==> src/rtl/sequential_access_bench_pkg.sv <==
// rtl/sequential_access_bench_pkg.sv - shared constants for the sequential access engine
package sequential_access_bench_pkg;

    localparam logic [1:0] MODE_WRITE  = 2'd0;
    localparam logic [1:0] MODE_READ   = 2'd1;
    localparam logic [1:0] MODE_VERIFY = 2'd2;
    localparam logic [1:0] MODE_IDLE   = 2'd3;

    localparam logic [3:0] ST_FETCH0 = 4'd0;
    localparam logic [3:0] ST_LATCH0 = 4'd1;
    localparam logic [3:0] ST_FETCH1 = 4'd2;
    localparam logic [3:0] ST_LATCH1 = 4'd3;
    localparam logic [3:0] ST_FETCH2 = 4'd4;
    localparam logic [3:0] ST_LATCH2 = 4'd5;
    localparam logic [3:0] ST_RUN    = 4'd6;
    localparam logic [3:0] ST_DRAIN  = 4'd7;
    localparam logic [3:0] ST_REP0   = 4'd8;
    localparam logic [3:0] ST_REP1   = 4'd9;
    localparam logic [3:0] ST_IDLE   = ST_FETCH0;

    localparam int MODE_LSB   = 0;
    localparam int STRIDE_LSB = 4;
    localparam int START_LSB  = 16;

    function automatic logic mode_reads(input logic [1:0] mode);
        return (mode == MODE_READ) || (mode == MODE_VERIFY);
    endfunction

endpackage

==> src/rtl/seq_access_pattern.sv <==
// rtl/seq_access_pattern.sv - address/stride accumulator and SIMD lane pattern generator
module seq_access_pattern
    import sequential_access_bench_pkg::*;
#(
    parameter int SIMD_WIDTH = 4,
    parameter int W_D        = 32,
    parameter int W_A        = 12
) (
    input  logic                      clk,
    input  logic                      rst_n,
    input  logic                      load,
    input  logic                      step,
    input  logic [W_A-1:0]            start,
    input  logic [W_A-1:0]            stride,
    input  logic [W_D-1:0]            seed,
    output logic [W_A-1:0]            addr,
    output logic [W_D*SIMD_WIDTH-1:0] pattern,
    output logic [W_D*SIMD_WIDTH-1:0] pattern_d
);

    logic [W_D-1:0] base;

    // step is withheld on the last access so the address holds after the sweep
    always_ff @(posedge clk or negedge rst_n) begin
        if (!rst_n) begin
            addr      <= '0;
            base      <= '0;
            pattern_d <= '0;
        end else begin
            if (load) begin
                addr <= start;
                base <= seed;
            end else if (step) begin
                addr <= addr + stride;
                base <= base + W_D'(SIMD_WIDTH);
            end
            pattern_d <= pattern;
        end
    end

    for (genvar l = 0; l < SIMD_WIDTH; l++) begin : g_lane
        assign pattern[l*W_D +: W_D] = base + W_D'(l);
    end

endmodule

// rtl/sequential_access_my.sv
// rtl/sequential_access_my.sv - programmable write/read/verify/idle sweep engine over a SIMD memory
module sequential_access_my
    import sequential_access_bench_pkg::*;
#(
    parameter int SIMD_WIDTH = 4,
    parameter int W_D        = 32,
    parameter int W_A        = 12,
    parameter int W_COMM_D   = 32
) (
    input  logic                      CLK,
    input  logic                      RST_N,
    output logic [W_A-1:0]            mem_addr,
    output logic [W_D*SIMD_WIDTH-1:0] mem_d,
    output logic                      mem_we,
    input  logic [W_D*SIMD_WIDTH-1:0] mem_q,
    input  logic [W_COMM_D-1:0]       comm_q,
    input  logic                      comm_empty,
    output logic                      comm_deq,
    output logic [W_COMM_D-1:0]       comm_d,
    output logic                      comm_enq,
    input  logic                      comm_full
);

    localparam int W_P = W_D * SIMD_WIDTH;

    logic [3:0]     state;
    logic [3:0]     state_nx;
    logic [W_A:0]   len_r;
    logic [W_A:0]   idx;
    logic [1:0]     mode_r;
    logic [W_A-1:0] start_r;
    logic [W_A-1:0] stride_r;
    logic [31:0]    cycles;
    logic [31:0]    result;
    logic           rd_pending;
    logic [W_P-1:0] pattern;
    logic [W_P-1:0] pattern_d;
    logic [31:0]    wr_sum;
    logic [31:0]    rd_sum;
    logic [W_D-1:0] seed_w;
    logic           in_fetch;
    logic           in_rep;
    logic           in_run;
    logic           last_access;
    logic           load;
    logic           step;

    assign in_fetch    = (state == ST_FETCH0) || (state == ST_FETCH1) || (state == ST_FETCH2);
    assign in_rep      = (state == ST_REP0) || (state == ST_REP1);
    assign in_run      = (state == ST_RUN);
    assign last_access = (idx == len_r - 1'b1);
    assign load        = (state == ST_LATCH2) && (len_r != '0);
    assign step        = in_run && !last_access;
    assign seed_w      = W_D'(comm_q);

    seq_access_pattern #(
        .SIMD_WIDTH (SIMD_WIDTH),
        .W_D        (W_D),
        .W_A        (W_A)
    ) u_pattern (
        .clk        (CLK),
        .rst_n      (RST_N),
        .load       (load),
        .step       (step),
        .start      (start_r),
        .stride     (stride_r),
        .seed       (seed_w),
        .addr       (mem_addr),
        .pattern    (pattern),
        .pattern_d  (pattern_d)
    );

    always_comb begin
        state_nx = state;
        case (state)
            ST_FETCH0: if (!comm_empty) state_nx = ST_LATCH0;
            ST_LATCH0: state_nx = ST_FETCH1;
            ST_FETCH1: if (!comm_empty) state_nx = ST_LATCH1;
            ST_LATCH1: state_nx = ST_FETCH2;
            ST_FETCH2: if (!comm_empty) state_nx = ST_LATCH2;
            ST_LATCH2: state_nx = (len_r == '0) ? ST_REP0 : ST_RUN;
            ST_RUN:    if (last_access) state_nx = ST_DRAIN;
            ST_DRAIN:  state_nx = ST_REP0;
            ST_REP0:   if (!comm_full) state_nx = ST_REP1;
            ST_REP1:   if (!comm_full) state_nx = ST_FETCH0;
            default:   state_nx = ST_FETCH0;
        endcase
    end

    always_comb begin
        wr_sum = '0;
        rd_sum = '0;
        for (int l = 0; l < SIMD_WIDTH; l++) begin
            wr_sum = wr_sum + 32'(pattern[l*W_D +: W_D]);
            rd_sum = rd_sum + 32'(mem_q[l*W_D +: W_D]);
        end
    end

    // FETCH0 is the reset state, so the dequeue strobe must be gated by reset itself
    assign comm_deq = RST_N && in_fetch && !comm_empty;
    assign comm_enq = in_rep && !comm_full;
    assign comm_d   = !comm_enq ? '0 : (state == ST_REP0) ? W_COMM_D'(cycles) : W_COMM_D'(result);
    assign mem_we   = in_run && (mode_r == MODE_WRITE);
    assign mem_d    = mem_we ? pattern : '0;

    always_ff @(posedge CLK or negedge RST_N) begin
        if (!RST_N) begin
            state      <= ST_IDLE;
            len_r      <= '0;
            mode_r     <= MODE_WRITE;
            start_r    <= '0;
            stride_r   <= '0;
            idx        <= '0;
            cycles     <= '0;
            result     <= '0;
            rd_pending <= 1'b0;
        end else begin
            state      <= state_nx;
            rd_pending <= in_run && mode_reads(mode_r);
            case (state)
                ST_LATCH0: len_r <= comm_q[W_A:0];
                ST_LATCH1: begin
                    mode_r   <= comm_q[MODE_LSB +: 2];
                    stride_r <= comm_q[STRIDE_LSB +: W_A];
                    start_r  <= comm_q[START_LSB +: W_A];
                end
                ST_LATCH2: begin
                    idx    <= '0;
                    cycles <= '0;
                    result <= '0;
                end
                ST_RUN: begin
                    idx    <= idx + 1'b1;
                    cycles <= cycles + 32'd1;
                    if (mode_r == MODE_WRITE) result <= result + wr_sum;
                end
                ST_DRAIN: cycles <= cycles + 32'd1;
                default: ;
            endcase
            // read data lags its address by one cycle; DRAIN catches the final word
            if (rd_pending) begin
                if (mode_r == MODE_READ) begin
                    result <= result + rd_sum;
                end else if ((mem_q != pattern_d) && (result != '1)) begin
                    result <= result + 32'd1;
                end
            end
        end
    end

endmodule

==> config.mk <==
export PLATFORM = ihp-sg13g2
export DESIGN_NAME = sequential_access_my
export DESIGN_NICKNAME = d
export VERILOG_FILES = /design/src/rtl/sequential_access_bench_pkg.sv /design/src/rtl/seq_access_pattern.sv /design/src/rtl/sequential_access_my.sv
export SDC_FILE = /design/constraint.sdc
export NUM_CORES = 1
export LEC_CHECK = 0
export BUFFER_PORTS_ARGS = -buffer_cell sg13g2_buf_4
export CAP_MARGIN = 10
export CELL_PAD_IN_SITES_DETAIL_PLACEMENT = 0
export CELL_PAD_IN_SITES_GLOBAL_PLACEMENT = 1
export CORE_MARGIN = 20
export CORE_UTILIZATION = 45
export CTS_CLUSTER_SIZE = 4
export DETAILED_ROUTE_END_ITERATION = 12
export PLACE_DENSITY_LB_ADDON = 0.3
export SLEW_MARGIN = 20
export SYNTH_ARGS = -nofsm -noshare
export SYNTH_HDL_FRONTEND = slang
export SYNTH_SLANG_ARGS = --single-unit
==> constraint.sdc <==
create_clock -name CLK -period 7.7 [get_ports CLK]
set_input_delay 0.77 -clock CLK [delete_from_list [all_inputs] [get_ports CLK]]
set_output_delay 0.77 -clock CLK [all_outputs]
set_load 0.005 [all_outputs]
==> impl_metrics.toml, run 1 <==
[worst_setup_path]
worstPathArrival_ns = 5.19
path_cells = "buf_1, nand3_1, buf_1, nor3_1, nand4_1, mux2_1, o21ai_1, a221oi_1, a21oi_1, o21ai_1, o21ai_1, a221oi_1, or4_1, nand4_1, nand2_2, nor2_1, nor4_2, a21o_1, and2_1, a221oi_1, xnor2_1, a221oi_1"
reg2reg_to = "result[31]"
cp_slowest_cell = "nor3_1"
critPathLaunchType = "flip-flop"
cp_top_family = "simple AND/OR/NAND/NOR gates"
critPathMaxStageDelay_ns = 0.50
cpMostUsedCell = "a221oi_1"
r2r.worst_path.cells = 22
path_max_fanout = 8
critPathBufInv = 2
r2r-start = "u_pattern.base[2]"
crit_path_end_kind = "flip-flop"
regToRegSetupSlack_ns = 2.70
crit_start = "u_pattern.base[2]"
crit_required_ns = 7.89
timing_worst_setup_path_type = "flip-flop to flip-flop"

[clock_tree]
cts_resized = 0
clk_latency_ns = 0.34
postCtsSetupBuffers = 0
clock-sinks = 291
h-tree-depth = 4
cts.clk_slew.worst_paths_ns = 0.02
clk_path_buf_depth = 3
cts-buffers-inserted = 90
cts.hold.buffers_added = 0
cts_tree = "done"
cts-root-buf = "buf_16"

[outcome]
violations = "fanout limit"
outcome = "finished with violations"

[routing]
first_pass_iters = 5
drt-vias-per-instance = 6.77
wl_um = 160000
num_vias = 29161
first_iter_violations = 2052
ant_nets = 0
drc = 0
wire_per_inst_um = 37.1

[timing]
max_slew_margin = 0.649
fin_crit_ns = 5.00
fin_crit_sh = 0.649
skew_ns = 0.0150
hold_viol = 0
max_freq_mhz = 200
rsz0062_at_grt = "no"
drv_slew = 0
drv_fanout = 1
finalSetupViolCount = 0
setup_tns_ns = 0
tightest_slew_ns = 0.880

[floorplanning]
start_util = 0.459
num_rows = 89
die_w_um = 382
well_tap_count = 0
die_area_um2 = 146000
die_y_um = 382
io_pins = 339
coreArea_um2 = 115000

[yosys]
ys_seq_area_frac = 0.270
syn_area_um2 = 52700
synth_flop_cell = "dfrbpq_1"
syn_inst = 4160
synth_most_common_cell = "xnor2_1"
syn_area_per_cell_um2 = 12.7
synth_simple_gate_area_frac = 0.256
synthesis.nets = 4324
yosys_warnings = 1
synth.top_cells.by_count = "xnor2_1 (456), buf_1 (426), nor2_1 (375)"
synth_cell_types = 39
ys_top_cells_by_area = "dfrbpq_1 (27%), xnor2_1 (13%), o21ai_1 (6.1%), buf_1 (5.9%), nor2_1 (5.2%)"
synth_top_cell_area_share = 0.270
yosysTopAreaCell = "dfrbpq_1"
synth_compound_area_frac = 0.167
synth-xor-area-share = 0.165
synth-seq-cells = 291
synth_comb_area_leader = "simple AND/OR/NAND/NOR gates"
synthMuxAreaShare = 0.0303

[global_routing]
grt_pass1_wl_um = 227000
grt_overflow = 0
antenna_found_initial = 1
grt_pass1_vias = 28596
grtUsageTotal = 0.138
grt_max_degree = 17

[placed_design]
place_area_um2 = 54900
dp_hpwl_um = 136000
dp.cells = 4211
gp_congestion = 0.607
port_buffers = 338

[cells_and_area]
final_cell_area_um2 = 59300
drive_above_1_share = 0.106
diodes = 0
syn2layout_area_growth_pct = 12.5
ff_latch_area_um2 = 14300
layout.nets = 4467
stdcell_count = 4309
nFillCells = 6813
multi_input_area_um2 = 32600

[worst_hold_path]
whs_path_depth = 1
hp-start = "cycles[28]"
hold_class = "flip-flop to flip-flop"
holdPathEnd = "cycles[28]"

[power_and_ir_drop]
peakVddDrop_mv = 8.77
p_leak_uw = 3.83
powerDensity_nw_per_um2 = 193

[run]
drv_cap = 0
==> registers in the layout, indices dropped and copies added (netlist names) <==
register	flops
stride_r	12
state	4
len_r	13
start_r	12
u_pattern.pattern_d	126
idx	13
cycles	32
u_pattern.addr	12
result	32
u_pattern.base	32
rd_pending	1
mode_r	2
==> worst reg2reg max path, stage by stage, from the launching register on <==
cell,delay [ns]
dfrbpq_1,0.22
buf_1,0.18
nand3_1,0.28
buf_1,0.20
nor3_1,0.50
nand4_1,0.32
mux2_1,0.21
o21ai_1,0.07
a221oi_1,0.33
a21oi_1,0.20
o21ai_1,0.27
o21ai_1,0.16
a221oi_1,0.20
or4_1,0.17
nand4_1,0.36
nand2_2,0.18
nor2_1,0.11
nor4_2,0.21
a21o_1,0.16
and2_1,0.10
a221oi_1,0.10
xnor2_1,0.15
a221oi_1,0.18
==> layer usage <==
| layer | part of all wire | up-vias | wire length [um] | track usage |
|---|---|---|---|---|
| Metal2 | 0.45 | 13859 | 72600 | 0.308 |
| Metal1 | - | 14288 | - | - |
| Metal3 | 0.49 | 991 | 78300 | 0.244 |
| Metal4 | 0.056 | 23 | 8930 | 0.00734 |
| Metal5 | 0.00057 | - | 91 | 0 |
==> cells in the final DEF (no fill, tap or decap), drive strengths merged <==
master  synthesis  final
buf           558    706
and2          167    167
a21oi         264    264
a221oi         98     98
inv           220    221
mux2           86     86
or3            17     17
nand2b         87     87
or4             8      8
and4           22     22
xor2          143    143
nand3         140    140
nor3          104    104
a22oi          86     86
nor4           52     52
and3           48     48
xnor2         456    456
nand4          73     73
a21o           66     66
nand3b         13     13
dfrbpq        291    291
nor2b          54     54
or2            64     64
nor2          378    378
nand2         312    312
o21ai         352    352
mux4            1      1
==> kinds of logic (layout without fill, tap and decap cells) <==
| kind of cell | count (synthesis) | in the layout |
|---|---|---|
| compound gates | 866 | 866 |
| flops | 291 | 291 |
| buf+inv | 778 | 927 |
| xor+xnor | 599 | 599 |
| simple gates | 1539 | 1539 |
| mux | 87 | 87 |
==> power breakdown <==
part | switching [uW] | internal (uW)
Clock | 699 | 1820
Sequential | 366 | 2820
Combinational | 3530 | 2180
==> final cells by class <==
type,instances,share of cell area
clock inverters,1,0.0000918
clock buffers,97,0.0742
repair buffers,609,0.116
flip-flops and latches,291,0.240
multi-input cells,3091,0.549
inverters,220,0.0202
==> stage by stage <==
stage / setup WS [ns] / utilization / power, uW / hold WS (ns)
final: 2.70 / 0.516 / 11400 / 0.308
after global routing: 2.38 / 0.516 / 12000 / 0.322
after CTS: 2.93 / 0.516 / 11300 / 0.308
after detailed placement: 2.84 / 0.478 / 8740 / 0.302
after global placement: 2.87 / 0.478 / 8730 / 0.301
after floorplan: 3.73 / - / 7370 / 0.191
==> worst max path at each step <==
stage               depth (start not counted)          to  slack, ns
floorplan                                  28  result[31]       3.73
global placement                           22  result[31]       2.87
detailed placement                         22  result[29]       2.84
CTS                                        22  result[31]       2.93
global route                               22  result[31]       2.38
finish                                     22  result[31]       2.70
Note: power is estimated with default switching activity, not from simulation.
==> run 2: changes to the inputs <==
Settings changed: CORE_UTILIZATION 45 to 43.
Clock period 7.7 ns to 4.04 ns, I/O delays scaled along.
==> run 2 against run 1 <==
Against the previous run: the run still ends with fanout limit unresolved; via count is 3.4% higher; global-route usage fell by 0.19 points; sequential power increased by 91%; wire length rose by 3.4%; cell area grew 3.6%; power is 97% higher; final cell count increased by 5.5%; utilization down 0.55 points; critical path type unchanged; critical endpoint is now result[30].
==> impl_metrics.toml, run 2 (synthesis results as in run 1) <==
[worst_setup_path]
timing_worst_setup_path_type = "flip-flop to flip-flop"
r2r.worst_path.cells = 30
critPathMaxStageDelay_ns = 0.22
r2r-start = "result[2]"
regToRegSetupSlack_ns = 0.15
cp_top_family = "simple AND/OR/NAND/NOR gates"
reg2reg_to = "result[30]"
crit_path_end_kind = "flip-flop"
critPathBufInv = 9
critPathLaunchType = "flip-flop"
cp_slowest_cell = "or4_1"
worst-path-stages = 30
path_max_fanout = 8
crit_required_ns = 4.26
worstPathArrival_ns = 4.11

[floorplanning]
die_w_um = 390
die_area_um2 = 152000
num_rows = 91
well_tap_count = 0
coreArea_um2 = 120000
start_util = 0.438
die_y_um = 390
io_pins = 339

[routing]
drc = 0
ant_nets = 0
first_pass_iters = 5
num_vias = 30164
wire_per_inst_um = 36.4
wl_um = 166000
first_iter_violations = 2254
drt-vias-per-instance = 6.63

[clock_tree]
cts.hold.buffers_added = 0
clk_latency_ns = 0.34
clock-sinks = 291
h-tree-depth = 4
cts-root-buf = "buf_16"
cts-buffers-inserted = 90
cts_tree = "done"
clk_path_buf_depth = 3
cts.clk_slew.worst_paths_ns = 0.02

[cells_and_area]
final_common_cell = "xnor2_1"
most-common-layout-cells = "xnor2_1 (456), buf_1 (448), nor2_1 (371), o21ai_1 (352), buf_4 (350)"
stdcell_count = 4548
final_cell_area_um2 = 61400
largest_reg_flops = 126
drive_above_1_share = 0.121
syn2layout_area_growth_pct = 16.5
diodes = 0
top_register = "u_pattern.pattern_d"
nFillCells = 7183
layout.nets = 4706

[timing]
fin_crit_ns = 3.89
skew_ns = 0.0105
max_freq_mhz = 257
drv_fanout = 1
tightest_slew_ns = 0.891
timing.hold.ws_ns = 0.246
hold_viol = 0
max_slew_margin = 0.645
drv_slew = 0
finalSetupViolCount = 0
fin_crit_sh = 0.962
setup_tns_ns = 0

[global_routing]
grtUsageTotal = 0.137
grt_max_degree = 17
antenna_found_initial = 0
grt_pass1_wl_um = 232000
grt_pass1_vias = 28899
grt_overflow = 0

[power_and_ir_drop]
powerDensity_nw_per_um2 = 366
p_leak_uw = 4.05
power_uw = 22500
peakVddDrop_mv = 11.4

[placed_design]
dp.cells = 4373
port_buffers = 338
place_area_um2 = 56100
gp_congestion = 0.563
dp_hpwl_um = 140000

[outcome]
outcome = "finished with violations"
violations = "fanout limit"

[worst_hold_path]
whs_path_depth = 3
holdPathEnd = "u_pattern.base[0]"
hp-start = "comm_q[0]"
hold_class = "primary input to flip-flop"

[run]
drv_cap = 0
## run 2: worst max path at each step
stage                  to               start
5_1_grt        result[30]           result[2]
6_report       result[30]           result[2]
4_1_cts        result[31]   u_pattern.base[2]
2_1_floorplan  result[31]           mem_q[64]
3_5_place_dp   result[31]  u_pattern.base[10]
3_3_place_gp   result[31]  u_pattern.base[10]
## run 2: per-layer routing
layer,wire length [um],GRT usage
Metal2,75200,0.302
Metal3,79700,0.239
Metal5,267,0.000243
Metal4,10300,0.0116
## run 2: layout make-up
| cell class | instances | area (um2) | share of cell area |
|---|---|---|---|
| repair buffers | 848 | 8830 | 0.144 |
| multi-input cells | 3091 | 32700 | 0.533 |
| flip-flops and latches | 291 | 14300 | 0.232 |
| clock inverters | 1 | 5.44 | 0.0000886 |
| inverters | 220 | 1200 | 0.0195 |
| clock buffers | 97 | 4400 | 0.0716 |
## run 2: power breakdown
group | internal, uW | total [uW] | switching [uW]
Sequential | 5380 | 6080 | 703
Clock | 3470 | 4800 | 1320
Combinational | 4590 | 11600 | 7010
## run 2: what timing repair did
item | 4_1_cts | 5_1_grt
endpoints found under the setup margin | 2 | 26
pin swaps | 4 | 59
resized for setup | 1 | 67
setup buffers | 6 | 71
hold endpoints to repair | 0 | 0
## run 2: worst reg2reg max path, delay by kind of cell, from the launching register on
kind | cells | stage delay [ns]
DFF | 1 | 0.19
and+or+nand+nor | 12 | 1.48
xor gates and xnor gates | 1 | 0.11
buffers and inverters | 9 | 1.01
AOI/OAI and AO/OA | 7 | 0.83
muxes | 1 | 0.16
## run 2: through the flow
stage          utilization  setup slack, ns
3_5_place_dp         0.466           -0.123
2_1_floorplan            -            0.440
6_report             0.510            0.152
3_3_place_gp         0.466          -0.0970
4_1_cts              0.503         0.000651
5_1_grt              0.510          -0.0273
==> run 3: changes to the inputs <==
Settings changed: ABC_CLOCK_PERIOD_IN_PS set to 4040, RECOVER_POWER set to 50, TNS_END_PERCENT set to 50.
==> run 3 against run 2 <==
Against the previous run: the flow still finishes with violations (fanout limit); largest power group unchanged; wire length hardly changed; sequential power hardly changed; largest cell class unchanged; power is 0.10% lower.
==> impl_metrics.toml, run 3 (synthesis results as in run 1) <==
[worst_setup_path]
crit_path_end_kind = "flip-flop"
cp_slowest_cell = "or4_1"
reg2reg_to = "result[30]"
crit_required_ns = 4.26
timing_worst_setup_path_type = "flip-flop to flip-flop"
critPathBufInv = 9
worstPathArrival_ns = 4.12
critPathLaunchType = "flip-flop"
critPathMaxStageDelay_ns = 0.23
cp_top_family = "simple AND/OR/NAND/NOR gates"
r2r.worst_path.cells = 30
r2r-start = "result[2]"
path_max_fanout = 8
regToRegSetupSlack_ns = 0.14

[cells_and_area]
utilization = 0.510
final_common_cell = "buf_1"
drive_above_1_share = 0.117
nFillCells = 7191
largest_reg_flops = 126
final_cell_area_um2 = 61400
stdcell_count = 4548
diodes = 0
most-common-layout-cells = "buf_1 (457), xnor2_1 (456), nor2_1 (372), o21ai_1 (352), buf_4 (337)"
syn2layout_area_growth_pct = 16.4
layout.nets = 4706
top_register = "u_pattern.pattern_d"

[routing]
wire_per_inst_um = 36.4
num_vias = 30128
drt-vias-per-instance = 6.62
wl_um = 166000
first_pass_iters = 5
wl_metal4_um = 10400
drc = 0
ant_nets = 0
wl_metal2_um = 75100
routed.top_layer = "Metal5"
first_iter_violations = 2288
wl_metal3_um = 79700

[floorplanning]
coreArea_um2 = 120000
die_area_um2 = 152000
die_w_um = 390
die_y_um = 390
num_rows = 91
well_tap_count = 0
start_util = 0.438
io_pins = 339

[power_and_ir_drop]
peakVddDrop_mv = 11.4
powerDensity_nw_per_um2 = 366
p_leak_uw = 4.05

[global_routing]
grt_pass1_wl_um = 232000
antenna_found_initial = 0
grt_overflow = 0
grt_pass1_vias = 28899
grt_max_degree = 17
grtUsageTotal = 0.137

[timing]
tightest_slew_ns = 0.868
hold_viol = 0
finalSetupViolCount = 0
fin_crit_ns = 3.90
timing.hold.ws_ns = 0.249
max_slew_margin = 0.654
drv_fanout = 1
max_freq_mhz = 256
setup_ws_ns = 0.136
skew_ns = 0.00930
fin_crit_sh = 0.966
drv_slew = 0

[placed_design]
place_area_um2 = 56100
dp.cells = 4373
port_buffers = 338
dp_hpwl_um = 140000
dpl_worst_slack_ns = -0.123
gp_congestion = 0.563

[worst_hold_path]
hp-start = "comm_q[0]"
whs_path_depth = 3
hold_class = "primary input to flip-flop"
holdPathEnd = "u_pattern.base[0]"

[clock_tree]
cts-root-buf = "buf_16"
cts-buffers-inserted = 90
clk_path_buf_depth = 3
h-tree-depth = 4
cts_tree = "done"
cts.clk_slew.worst_paths_ns = 0.02
clock-sinks = 291
clk_latency_ns = 0.34
cts.hold.buffers_added = 0

[outcome]
violations = "fanout limit"
outcome = "finished with violations"

[run]
drv_cap = 0
-- run 3: cell types whose count changed in the layout (fill, tap and decap cells not counted) --
| cell | before | now |
|---|---|---|
| and3_1 | 46 | 47 |
| dlygate4sd2_1 | 0 | 10 |
| buf_1 | 448 | 457 |
| nor2_2 | 7 | 6 |
| buf_4 | 350 | 337 |
| nor2_1 | 371 | 372 |
| buf_2 | 47 | 41 |
| and3_2 | 2 | 1 |
-- run 3: worst max-delay path by stage --
stage	from	slack [ns]	endpoint	depth (start not counted)
finish	result[2]	0.14	result[30]	30
global route	result[2]	-0.03	result[30]	30
floorplan	mem_q[64]	0.44	result[31]	28
detailed placement	u_pattern.base[10]	-0.12	result[31]	22
global placement	u_pattern.base[10]	-0.1	result[31]	22
CTS	u_pattern.base[2]	0.0007	result[31]	24
-- run 3: through the flow --
stage / setup TNS (ns) / power [uW]
4_1_cts: 0 / 22000
2_1_floorplan: 0 / 14000
3_5_place_dp: -0.219 / 17100
3_3_place_gp: -0.128 / 17000
6_report: 0 / 22500
5_1_grt: -0.0536 / 23700
-- run 3: worst min-delay path, delay by kind of cell --
| family | cells | cell delay, ns |
|---|---|---|
| compound gates | 1 | 0.04 |
| buf+inv | 1 | 0.07 |
| simple gates | 1 | 0.04 |
-- run 3: repair_timing --
action	in CTS	in global routing
setup endpoints to repair	2	26
pin swaps	4	59
resized for setup	1	67
endpoints found under the hold margin	0	0
setup buffers	6	71
-- run 3: where the power goes --
part	switching, uW	internal (uW)
Combinational	7010	4580
Clock	1320	3470
Sequential	700	5380
-- run 3: per-layer routing --
| layer | GRT usage | vias up |
|---|---|---|
| Metal1 | - | 14747 |
| Metal5 | 0.000243 | - |
| Metal3 | 0.239 | 1042 |
| Metal2 | 0.302 | 14312 |
| Metal4 | 0.0116 | 27 |
-- run 3: layout make-up --
type                       instances  area (um2)  area share
clock buffer                      97        4400      0.0717
clock inverter                     1        5.44   0.0000887
inverter                         220        1200      0.0195
multi-input combinational       3091       32700       0.533
sequential                       291       14300       0.232
timing repair buffer             848        8800       0.143
